<file path="config.mk">
export PLATFORM = asap7
export DESIGN_NAME = audio_matrix_mixer
export DESIGN_NICKNAME = d
export VERILOG_FILES = /design/src/rtl/audio_matrix_pkg.sv /design/src/rtl/audio_matrix_mac.sv /design/src/rtl/audio_matrix_mixer.sv
export SDC_FILE = /design/constraint.sdc
export NUM_CORES = 2
export LEC_CHECK = 0
export BUFFER_PORTS_ARGS = -buffer_cell BUFx4_ASAP7_75t_R
export CORE_AREA = 1.5 1.5 68.2 68.4
export CORNER = BC
export DETAILED_ROUTE_END_ITERATION = 8
export DIE_AREA = 0 0 69.7 69.9
export SLEW_MARGIN = 15
export SYNTH_ARGS = -nofsm -noshare
export SYNTH_HDL_FRONTEND = slang
export SYNTH_SLANG_ARGS = --single-unit
</file>
<file path="constraint.sdc">
# times in ps, capacitances in fF
create_clock -name clk -period 700 [get_ports clk]
set_input_delay 105 -clock clk [delete_from_list [all_inputs] [get_ports clk]]
set_output_delay 105 -clock clk [all_outputs]
set_load 2 [all_outputs]
</file>
<file path="src/rtl/audio_matrix_pkg.sv">
// Shared types and width/saturation helpers for the audio crosspoint mixer.
// Optional saturation build: define AUDIO_MATRIX_SAT_EN.
package audio_matrix_pkg;

    typedef enum logic [2:0] {
        IDLE  = 3'd0,
        LOAD  = 3'd1,
        RUN   = 3'd2,
        DRAIN = 3'd3,
        DONE  = 3'd4
    } state_t;

    // Gains are Q2.(gain_bits-2), so unity sits two bits below the top.
    function automatic int GAIN_UNITY(input int gain_bits);
        return 1 << (gain_bits - 2);
    endfunction

    function automatic int acc_width(input int bitsize, input int gain_bits, input int n_in);
        return bitsize + gain_bits + $clog2(n_in);
    endfunction

    function automatic int addr_width(input int n_in, input int n_out);
        return (n_in * n_out > 1) ? $clog2(n_in * n_out) : 1;
    endfunction

    function automatic logic signed [63:0] sat_clamp(input logic signed [63:0] v, input int bits);
        logic signed [63:0] hi;
        logic signed [63:0] lo;
        hi = (64'sd1 <<< (bits - 1)) - 64'sd1;
        lo = -(64'sd1 <<< (bits - 1));
        if (v > hi) return hi;
        if (v < lo) return lo;
        return v;
    endfunction

endpackage

</file>
<file path="src/rtl/audio_matrix_mac.sv">
// Two-stage multiply/accumulate datapath: registered product, then accumulate with
// scale and narrow on the last term of each output (clamped when AUDIO_MATRIX_SAT_EN).
module audio_matrix_mac
    import audio_matrix_pkg::*;
#(
    parameter int BITSIZE   = 16,
    parameter int GAIN_BITS = 8,
    parameter int N_IN      = 11
) (
    input  logic                        clk,
    input  logic                        rst,
    input  logic                        clr,
    input  logic                        vld,
    input  logic                        last,
    input  logic signed [BITSIZE-1:0]   sample,
    input  logic signed [GAIN_BITS-1:0] gain,
    output logic [BITSIZE-1:0]          result,
    output logic                        result_valid
);

    localparam int PW    = BITSIZE + GAIN_BITS;
    localparam int ACC_W = acc_width(BITSIZE, GAIN_BITS, N_IN);
    localparam int SHIFT = GAIN_BITS - 2;

    logic signed [PW-1:0]    prod_r;
    logic                    prod_vld_r;
    logic                    prod_last_r;
    logic signed [ACC_W-1:0] acc;
    logic signed [ACC_W-1:0] sum;
    logic signed [ACC_W-1:0] scaled;
    logic [BITSIZE-1:0]      narrowed;
`ifdef AUDIO_MATRIX_SAT_EN
    logic signed [63:0]      clamped;
`endif

    always_comb begin
        sum    = acc + ACC_W'(prod_r);
        // Arithmetic shift floors toward minus infinity.
        scaled = sum >>> SHIFT;
`ifdef AUDIO_MATRIX_SAT_EN
        clamped  = sat_clamp(64'(scaled), BITSIZE);
        narrowed = BITSIZE'(clamped);
`else
        narrowed = BITSIZE'(scaled);
`endif
    end

    always_ff @(posedge clk) begin
        if (rst) begin
            prod_r       <= '0;
            prod_vld_r   <= 1'b0;
            prod_last_r  <= 1'b0;
            acc          <= '0;
            result       <= '0;
            result_valid <= 1'b0;
        end else begin
            prod_r       <= PW'(sample) * PW'(gain);
            prod_vld_r   <= vld && !clr;
            prod_last_r  <= last;
            result_valid <= 1'b0;
            if (clr) begin
                acc <= '0;
            end else if (prod_vld_r) begin
                if (prod_last_r) begin
                    acc          <= '0;
                    result       <= narrowed;
                    result_valid <= 1'b1;
                end else begin
                    acc <= sum;
                end
            end
        end
    end

endmodule

</file>
<file path="src/rtl/audio_matrix_mixer.sv">
// N_IN x N_OUT weighted crosspoint mixer with shadow/active gain banks and one shared MAC.
// Saturating output narrowing is enabled by defining AUDIO_MATRIX_SAT_EN.
module audio_matrix_mixer
    import audio_matrix_pkg::*;
#(
    parameter int BITSIZE   = 16,
    parameter int N_IN      = 11,
    parameter int N_OUT     = 12,
    parameter int GAIN_BITS = 8,
    localparam int ADDR_W   = addr_width(N_IN, N_OUT)
) (
    input  logic                     clk,
    input  logic                     rst,
    input  logic                     sample_stb,
    input  logic [N_IN*BITSIZE-1:0]  in_bus,
    input  logic                     wr_en,
    input  logic [ADDR_W-1:0]        wr_addr,
    input  logic [GAIN_BITS-1:0]     wr_data,
    input  logic                     commit,
    input  logic                     ovr_clr,
    output logic [N_OUT*BITSIZE-1:0] out_bus,
    output logic                     out_valid,
    output logic                     busy,
    output logic                     overrun,
    output logic                     commit_pending
);

    localparam int N  = N_IN * N_OUT;
    localparam int IW = (N_IN > 1) ? $clog2(N_IN) : 1;
    localparam int OW = (N_OUT > 1) ? $clog2(N_OUT) : 1;

    state_t                      state;
    logic [IW-1:0]               i_cnt;
    logic [ADDR_W-1:0]           idx;
    logic [OW-1:0]               res_idx;
    logic                        drain_cnt;
    logic signed [GAIN_BITS-1:0] shadow [N];
    logic signed [GAIN_BITS-1:0] active [N];
    logic signed [BITSIZE-1:0]   in_reg [N_IN];
    logic [BITSIZE-1:0]          res_reg [N_OUT];
    logic [BITSIZE-1:0]          res_next [N_OUT];
    logic [BITSIZE-1:0]          mac_result;
    logic                        mac_result_valid;
    logic                        wr_ok;

    assign wr_ok = wr_en && (32'(wr_addr) < N);
    assign busy  = (state != IDLE);

    // The last output's result lands in the same cycle DONE is entered, so bypass it.
    always_comb begin
        for (int k = 0; k < N_OUT; k++) res_next[k] = res_reg[k];
        if (mac_result_valid) res_next[res_idx] = mac_result;
    end

    audio_matrix_mac #(
        .BITSIZE   (BITSIZE),
        .GAIN_BITS (GAIN_BITS),
        .N_IN      (N_IN)
    ) u_mac (
        .clk          (clk),
        .rst          (rst),
        .clr          (state == LOAD),
        .vld          (state == RUN),
        .last         (i_cnt == IW'(N_IN - 1)),
        .sample       (in_reg[i_cnt]),
        .gain         (active[idx]),
        .result       (mac_result),
        .result_valid (mac_result_valid)
    );

    always_ff @(posedge clk) begin
        if (rst) begin
            state          <= IDLE;
            i_cnt          <= '0;
            idx            <= '0;
            res_idx        <= '0;
            drain_cnt      <= 1'b0;
            out_bus        <= '0;
            out_valid      <= 1'b0;
            overrun        <= 1'b0;
            commit_pending <= 1'b0;
            for (int k = 0; k < N; k++) begin
                shadow[k] <= '0;
                active[k] <= '0;
            end
            for (int k = 0; k < N_IN; k++) in_reg[k] <= '0;
            for (int k = 0; k < N_OUT; k++) res_reg[k] <= '0;
        end else begin
            out_valid <= 1'b0;
            if (wr_ok) shadow[wr_addr] <= wr_data;

            // A commit arriving during LOAD must survive the clear below.
            if (commit) commit_pending <= 1'b1;
            else if (state == LOAD) commit_pending <= 1'b0;

            if (sample_stb && busy) overrun <= 1'b1;
            else if (ovr_clr) overrun <= 1'b0;

            for (int k = 0; k < N_OUT; k++) res_reg[k] <= res_next[k];
            if (mac_result_valid) res_idx <= res_idx + 1'b1;

            case (state)
                IDLE: begin
                    if (sample_stb) state <= LOAD;
                end
                LOAD: begin
                    for (int k = 0; k < N_IN; k++) in_reg[k] <= in_bus[k*BITSIZE +: BITSIZE];
                    if (commit_pending) begin
                        for (int k = 0; k < N; k++) active[k] <= shadow[k];
                    end
                    i_cnt   <= '0;
                    idx     <= '0;
                    res_idx <= '0;
                    state   <= RUN;
                end
                RUN: begin
                    if (i_cnt == IW'(N_IN - 1)) i_cnt <= '0;
                    else i_cnt <= i_cnt + 1'b1;
                    if (idx == ADDR_W'(N - 1)) begin
                        idx       <= '0;
                        drain_cnt <= 1'b0;
                        state     <= DRAIN;
                    end else begin
                        idx <= idx + 1'b1;
                    end
                end
                DRAIN: begin
                    if (drain_cnt) begin
                        for (int k = 0; k < N_OUT; k++) out_bus[k*BITSIZE +: BITSIZE] <= res_next[k];
                        out_valid <= 1'b1;
                        state     <= DONE;
                    end else begin
                        drain_cnt <= 1'b1;
                    end
                end
                DONE: begin
                    state <= IDLE;
                end
                default: state <= IDLE;
            endcase
        end
    end

endmodule

</file>
# Yosys cells after proc, flatten, opt, wreduce, memory -nomap -nowiden
# Memories as Yosys holds them, arrays and structs flattened. A register that Yosys moved wholly into a read port is not among the register bits.
# Cells that the tools add are included.
[word_totals] mem_count=4 ramBits=2480 inputBits=198 output_inout_bits=196 ff_bits=286
[mem_list] memory="active" depth=132 word_bits=8 rd=1 rd_clocked_by_memory_dff=1 write_ports=132 line_no="audio_matrix_mixer.sv:38" source="logic signed [GAIN_BITS-1:0] active [N];"
[mem_list] memory="shadow" depth=132 word_bits=8 rd=132 rd_clocked_by_memory_dff=0 write_ports=132 line_no="audio_matrix_mixer.sv:37" source="logic signed [GAIN_BITS-1:0] shadow [N];"
[mem_list] memory="res_reg" depth=12 word_bits=16 rd=12 rd_clocked_by_memory_dff=0 write_ports=12 line_no="audio_matrix_mixer.sv:40" source="logic [BITSIZE-1:0] res_reg [N_OUT];"
[mem_list] memory="in_reg" depth=11 word_bits=16 rd=1 rd_clocked_by_memory_dff=1 write_ports=11 line_no="audio_matrix_mixer.sv:39" source="logic signed [BITSIZE-1:0] in_reg [N_IN];"
[op_classes] n_mux=196 addsub=4 bitwise_logic=159 n_reduce_logical=19 eq_ne=8 order_cmp=3 multipliers=1
[op_table] operator="two-way mux 8 bit" n=137
[op_table] operator="two-way mux 16 bit" n=24
[op_table] operator="bitwise mux 192 bit" n=1
[op_table] operator="two-way mux 192 bit" n=1
[op_table] operator="bitwise OR 1 bit" n=155
[op_table] operator="demux 16 bit (select 4 bit)" n=1
[op_table] operator="adder 28 x 24 -> 28 bit" n=1
[op_table] operator="two-way mux 28 bit" n=1
[op_table] operator="multiplier 16 x 8 -> 24 bit" n=1
[op_table] operator="two-way mux 1 bit" n=21
[op_table] operator="one-hot mux 8 bit (2 select lines)" n=1
[op_table] operator="two-way mux 4 bit" n=3
[op_table] operator="one-hot mux 3 bit (4 select lines)" n=1
[op_table] operator="two-way mux 3 bit" n=3
[op_table] operator="adder 4 x 1 -> 4 bit, second input constant" n=2
[op_table] operator="adder 8 x 1 -> 8 bit, second input constant" n=1
[op_table] operator="== test 8 bit, second input constant" n=1
[op_table] operator="less-than comparator 8 bit, second input constant" n=1
[op_table] operator="one-hot mux 4 bit (2 select lines)" n=1
[op_table] operator="nonzero test 2 bit" n=4
[op_table] operator="OR reduction 8 bit" n=1
[op_table] operator="== test 3 x 2 -> 1 bit, second input constant" n=2
[op_table] operator="inequality test 2 bit, second input constant" n=3
[op_table] operator="AND reduction 3 bit" n=2
[op_table] operator="14 further kinds" n=21

# Depth between registers and ports, before layout
[depth] ltp_word=8 mapped_depth=33 depth_no_buf=29

# Hierarchy
# A second synthesis with hierarchy kept.
[hier_totals] cells_unflattened=13019 area_unflattened_um2=1796.912
[by_module_without_submodules] module="audio_matrix_mixer" seq_area_each_um2=789.361 area_each_um2=1688.554 instances=1 cells_per_inst=12075
[by_module_without_submodules] module="audio_matrix_mac" seq_area_each_um2=18.371 area_each_um2=108.359 instances=1 cells_per_inst=944

# Worst setup path before layout
# OpenSTA, ideal clock, no wires.
[synth_timing] kind="register to register" startpoint="register (tool-made name)" endpoint="register u_mac.prod_r[21]" period_less_slack_ps=793.7 path_stages_with_launch=33 path_slack_ps=-93.7 setup_time_ps=15.4 arrival_ps=778.3 cell_sequence="DFFHQNx1 -> BUFx2 -> BUFx2 -> BUFx2 -> BUFx2 -> BUFx2 -> BUFx2 -> NAND2x1 -> OA211x2 -> OR3x1 -> AO32x1 -> BUFx2 -> AND2x2 -> XOR2x2 -> FAx1 -> XOR2x2 -> FAx1 -> NOR2x1 -> FAx1 -> INVx1 -> FAx1 -> MAJx2 -> MAJx2 -> OR2x2 -> AO221x1 -> AO211x2 -> AO221x1 -> AND4x1 -> OR4x1 -> OR2x2 -> OR3x1 -> AO21x1 -> NAND2x1"
[synth_rtl] item="to (signal assigned)" line_no="audio_matrix_mac.sv:57" source="prod_r <= PW'(sample) * PW'(gain);"
[synth_rtl] item="to (decl)" line_no="audio_matrix_mac.sv:25" source="logic signed [PW-1:0] prod_r;"

==> results_dict.tcl <==
set metrics [dict create \
    outcome "finished, violations left" \
    failed_checks "setup timing" \
    pre_cts_slack_ps -132 \
    synth-main-ff-cell "DFFHQNx1" \
    dieWidth_um 69.7 \
    slew-limit-headroom_pct 4.26 \
    die_h_um 69.9 \
    place_area_um2 1800 \
    worstSetupEndpointType "register" \
    hold_path_end "in_reg[10][2]" \
    hold_path_class "in -> reg" \
    netlist.top_cell.by_area "DFFHQNx1" \
    vdd_drop_max_v 0.00296 \
    overflow 0 \
    wl_um 44900 \
    total_power_mw 13.0 \
    htreeDepth 4 \
    antenna_cells 0 \
    synth_top_area_share_pct 45.6 \
    whs_ps 27.4 \
    rsz0062_at_grt "true" \
    ys_seq_area_share_pct 45.6 \
    pwr_density_cell_nw_per_um2 6820 \
    utilization_pct 42.8 \
    clock-root-buffer "BUFx16f" \
    drc_errors 0 \
    synth_cell_type_count 45 \
    worst_slew_pin_slew_ps 306 \
    reg_top3 "active (1056), shadow (1056)" \
    hold_path_depth 2 \
    grt_max_degree 143 \
    cts_tree "built" \
    grt_usage_pct 10.6 \
    hold_start "in_bus[162]" \
    clk_pin_slew_ps 16 \
    synth_area_um2 1770 \
    vias 120000 \
    cp-start-kind "register" \
    final_antenna_net_count 0 \
    io_buffer_count 393 \
    drt_iter0_drc 3149 \
    mostFrequentLayoutCells "2767 x DFFHQNx1, 2210 x OAI21x1, 1200 x OR3x1, 1094 x OA21x2, 779 x INVx1" \
    via_per_inst 8.74 \
    grt_pass1_wl_um 65200 \
    drv_slew 0 \
    cp.required_ps 790 \
    fp.dieArea_um2 4870 \
    synth_nets 13000 \
    leakagePower_nw 1320 \
    fmax_ghz 1.23 \
    cts_sinks 2770 \
    gp_congestion 0.618 \
    drt-wirelength-per-cell_um 3.28 \
    fin_nets 13100 \
    min_period_over_period_pct 116 \
    synthTopCellsByArea "DFFHQNx1 46%, OAI21x1 15%, OA21x2 6.3%" \
    skew_ps 12.3 \
    pin_count 394 \
    drt-pass1-iter-count 6 \
    r2r_slack_ps -113 \
    cts_buffers 147 \
    n_fill_cell 19800 \
    grt_pass1_vias 104000 \
    async_flop_share_pct 0 \
    clock_path_buffers 4 \
    yosysWarnings 130 \
    reg2reg_depth 32 \
    crit_arrival_ps 903 \
    ys_ff_latch 2770 \
    insertion_delay_ps 106 \
    max_stage_delay_ps 55 \
    timing.final.ws_setup_ps -113 \
    path_class "reg -> reg" \
    syn_inst 12800 \
    critPathMaxFanout 10 \
    rows 247 \
    final_area_um2 1900 \
    drive_gt1_share_pct 30.1 \
    cap_violations 0 \
    final_common_cell "DFFHQNx1" \
    fin_crit_ps 813 \
    hold_violations 0 \
    dp_hpwl_um 29600 \
    worstReg2RegEnd "u_mac.prod_r[21]" \
    syn_area_per_cell_um2 0.139 \
    setup_viol 11 \
    core_area_um2 4440 \
    syn2layout_area_growth_pct 7.52 \
    worst_path_max_delay_cell "DFFHQNx3" \
    initial_core_util_pct 39.8 \
]
-- worst max-delay path by stage --
stage / startpoint / end / slack (ps) / depth (start not counted)
finish: register / u_mac.prod_r[21] / -113 / 32
global route: register / u_mac.prod_r[21] / -121 / 33
CTS: register / u_mac.prod_r[21] / -89 / 32
detailed placement: register / u_mac.prod_r[20] / -132 / 28
global placement: register / u_mac.prod_r[20] / -131 / 29
floorplan: register / u_mac.prod_r[21] / -45 / 33
-- metrics by stage --
step,instances,setup TNS (ps)
after floorplan,12800,-99.3
after global placement,13200,-840
after detailed placement,13200,-862
after CTS,13700,-461
after global routing,13700,-776
final,13700,-684
-- layer usage --
| metal | GRT usage, % | wire [um] |
|---|---|---|
| M4 | 2.44 | 4380 |
| M7 | 0 | 0 |
| M5 | 1.76 | 1100 |
| M3 | 20.8 | 21100 |
| M6 | 0 | 0 |
| M2 | 26.7 | 18300 |
-- critical path: cells and delay by family (launching register included) --
| kind | cells | cell delay [ps] |
|---|---|---|
| fa+ha+maj | 4 | 166 |
| buf+inv | 9 | 155 |
| flops | 1 | 55 |
| simple gates | 9 | 137 |
| xor+xnor | 1 | 25 |
| compound gates | 9 | 220 |
-- synth_stat cells (6+ instances only) --
library cell  count
AO32x1           23
BUFx6f           17
INVx1           780
AND5x1            6
AO22x1          223
MAJx2            39
AND3x1          105
OR4x1            25
NOR2x1          241
OAI22x1           6
AND4x1           11
AO221x1          23
AO222x2          47
OAI21x1        2210
AOI221x1          9
OA21x2         1094
AO21x1          553
NAND3x1          15
DFFHQNx1       2770
XOR2x2           39
AO33x2           13
FAx1             94
OR3x1          1201
AOI21x1          21
AOI211x1         12
BUFx4f           18
AND2x2          536
OA211x2         520
OR2x2           127
NAND2x1         738
BUFx3            54
XNOR2x2          56
BUFx2          1101
-- report_power, final --
part	internal, mW	leakage (nW)	switching, mW
Sequential	6.04	457	0.0322
Combinational	0.529	778	0.737
Clock	3.39	84.3	2.24
Total	9.97	1320	3.01
-- cells by family after synthesis --
family          Yosys count  share of synthesized area, %
simple gates           3010                          15.0
flops                  2770                          45.6
compound gates         4764                          30.1
buf+inv                1977                          7.06
fa+ha+maj               133                          1.37
xor+xnor                 98                         0.890
-- repair_timing --
item,in CTS,in global routing
setup buffers,36,10
endpoints found under the hold margin,168,0
resized for setup,65,19
pin swaps,60,43
setup endpoints to repair,12,12
hold buffers,166,0
gates cloned,7,0
-- cell type report --
cell class / instances / area, um^2 / area share, %
Clock inverter: 37 / 5.38 / 0.283
Inverter: 783 / 34.7 / 1.82
Timing Repair Buffer: 1122 / 116 / 6.09
Clock buffer: 225 / 78.9 / 4.14
Timing Repair inverter: 1 / 0.321 / 0.0168
Multi-Input combinational cell: 8005 / 839 / 44.1
Tap cell: 743 / 21.7 / 1.14
Sequential cell: 2770 / 808 / 42.4
No activity file was read; power rests on OpenSTA's default activity.
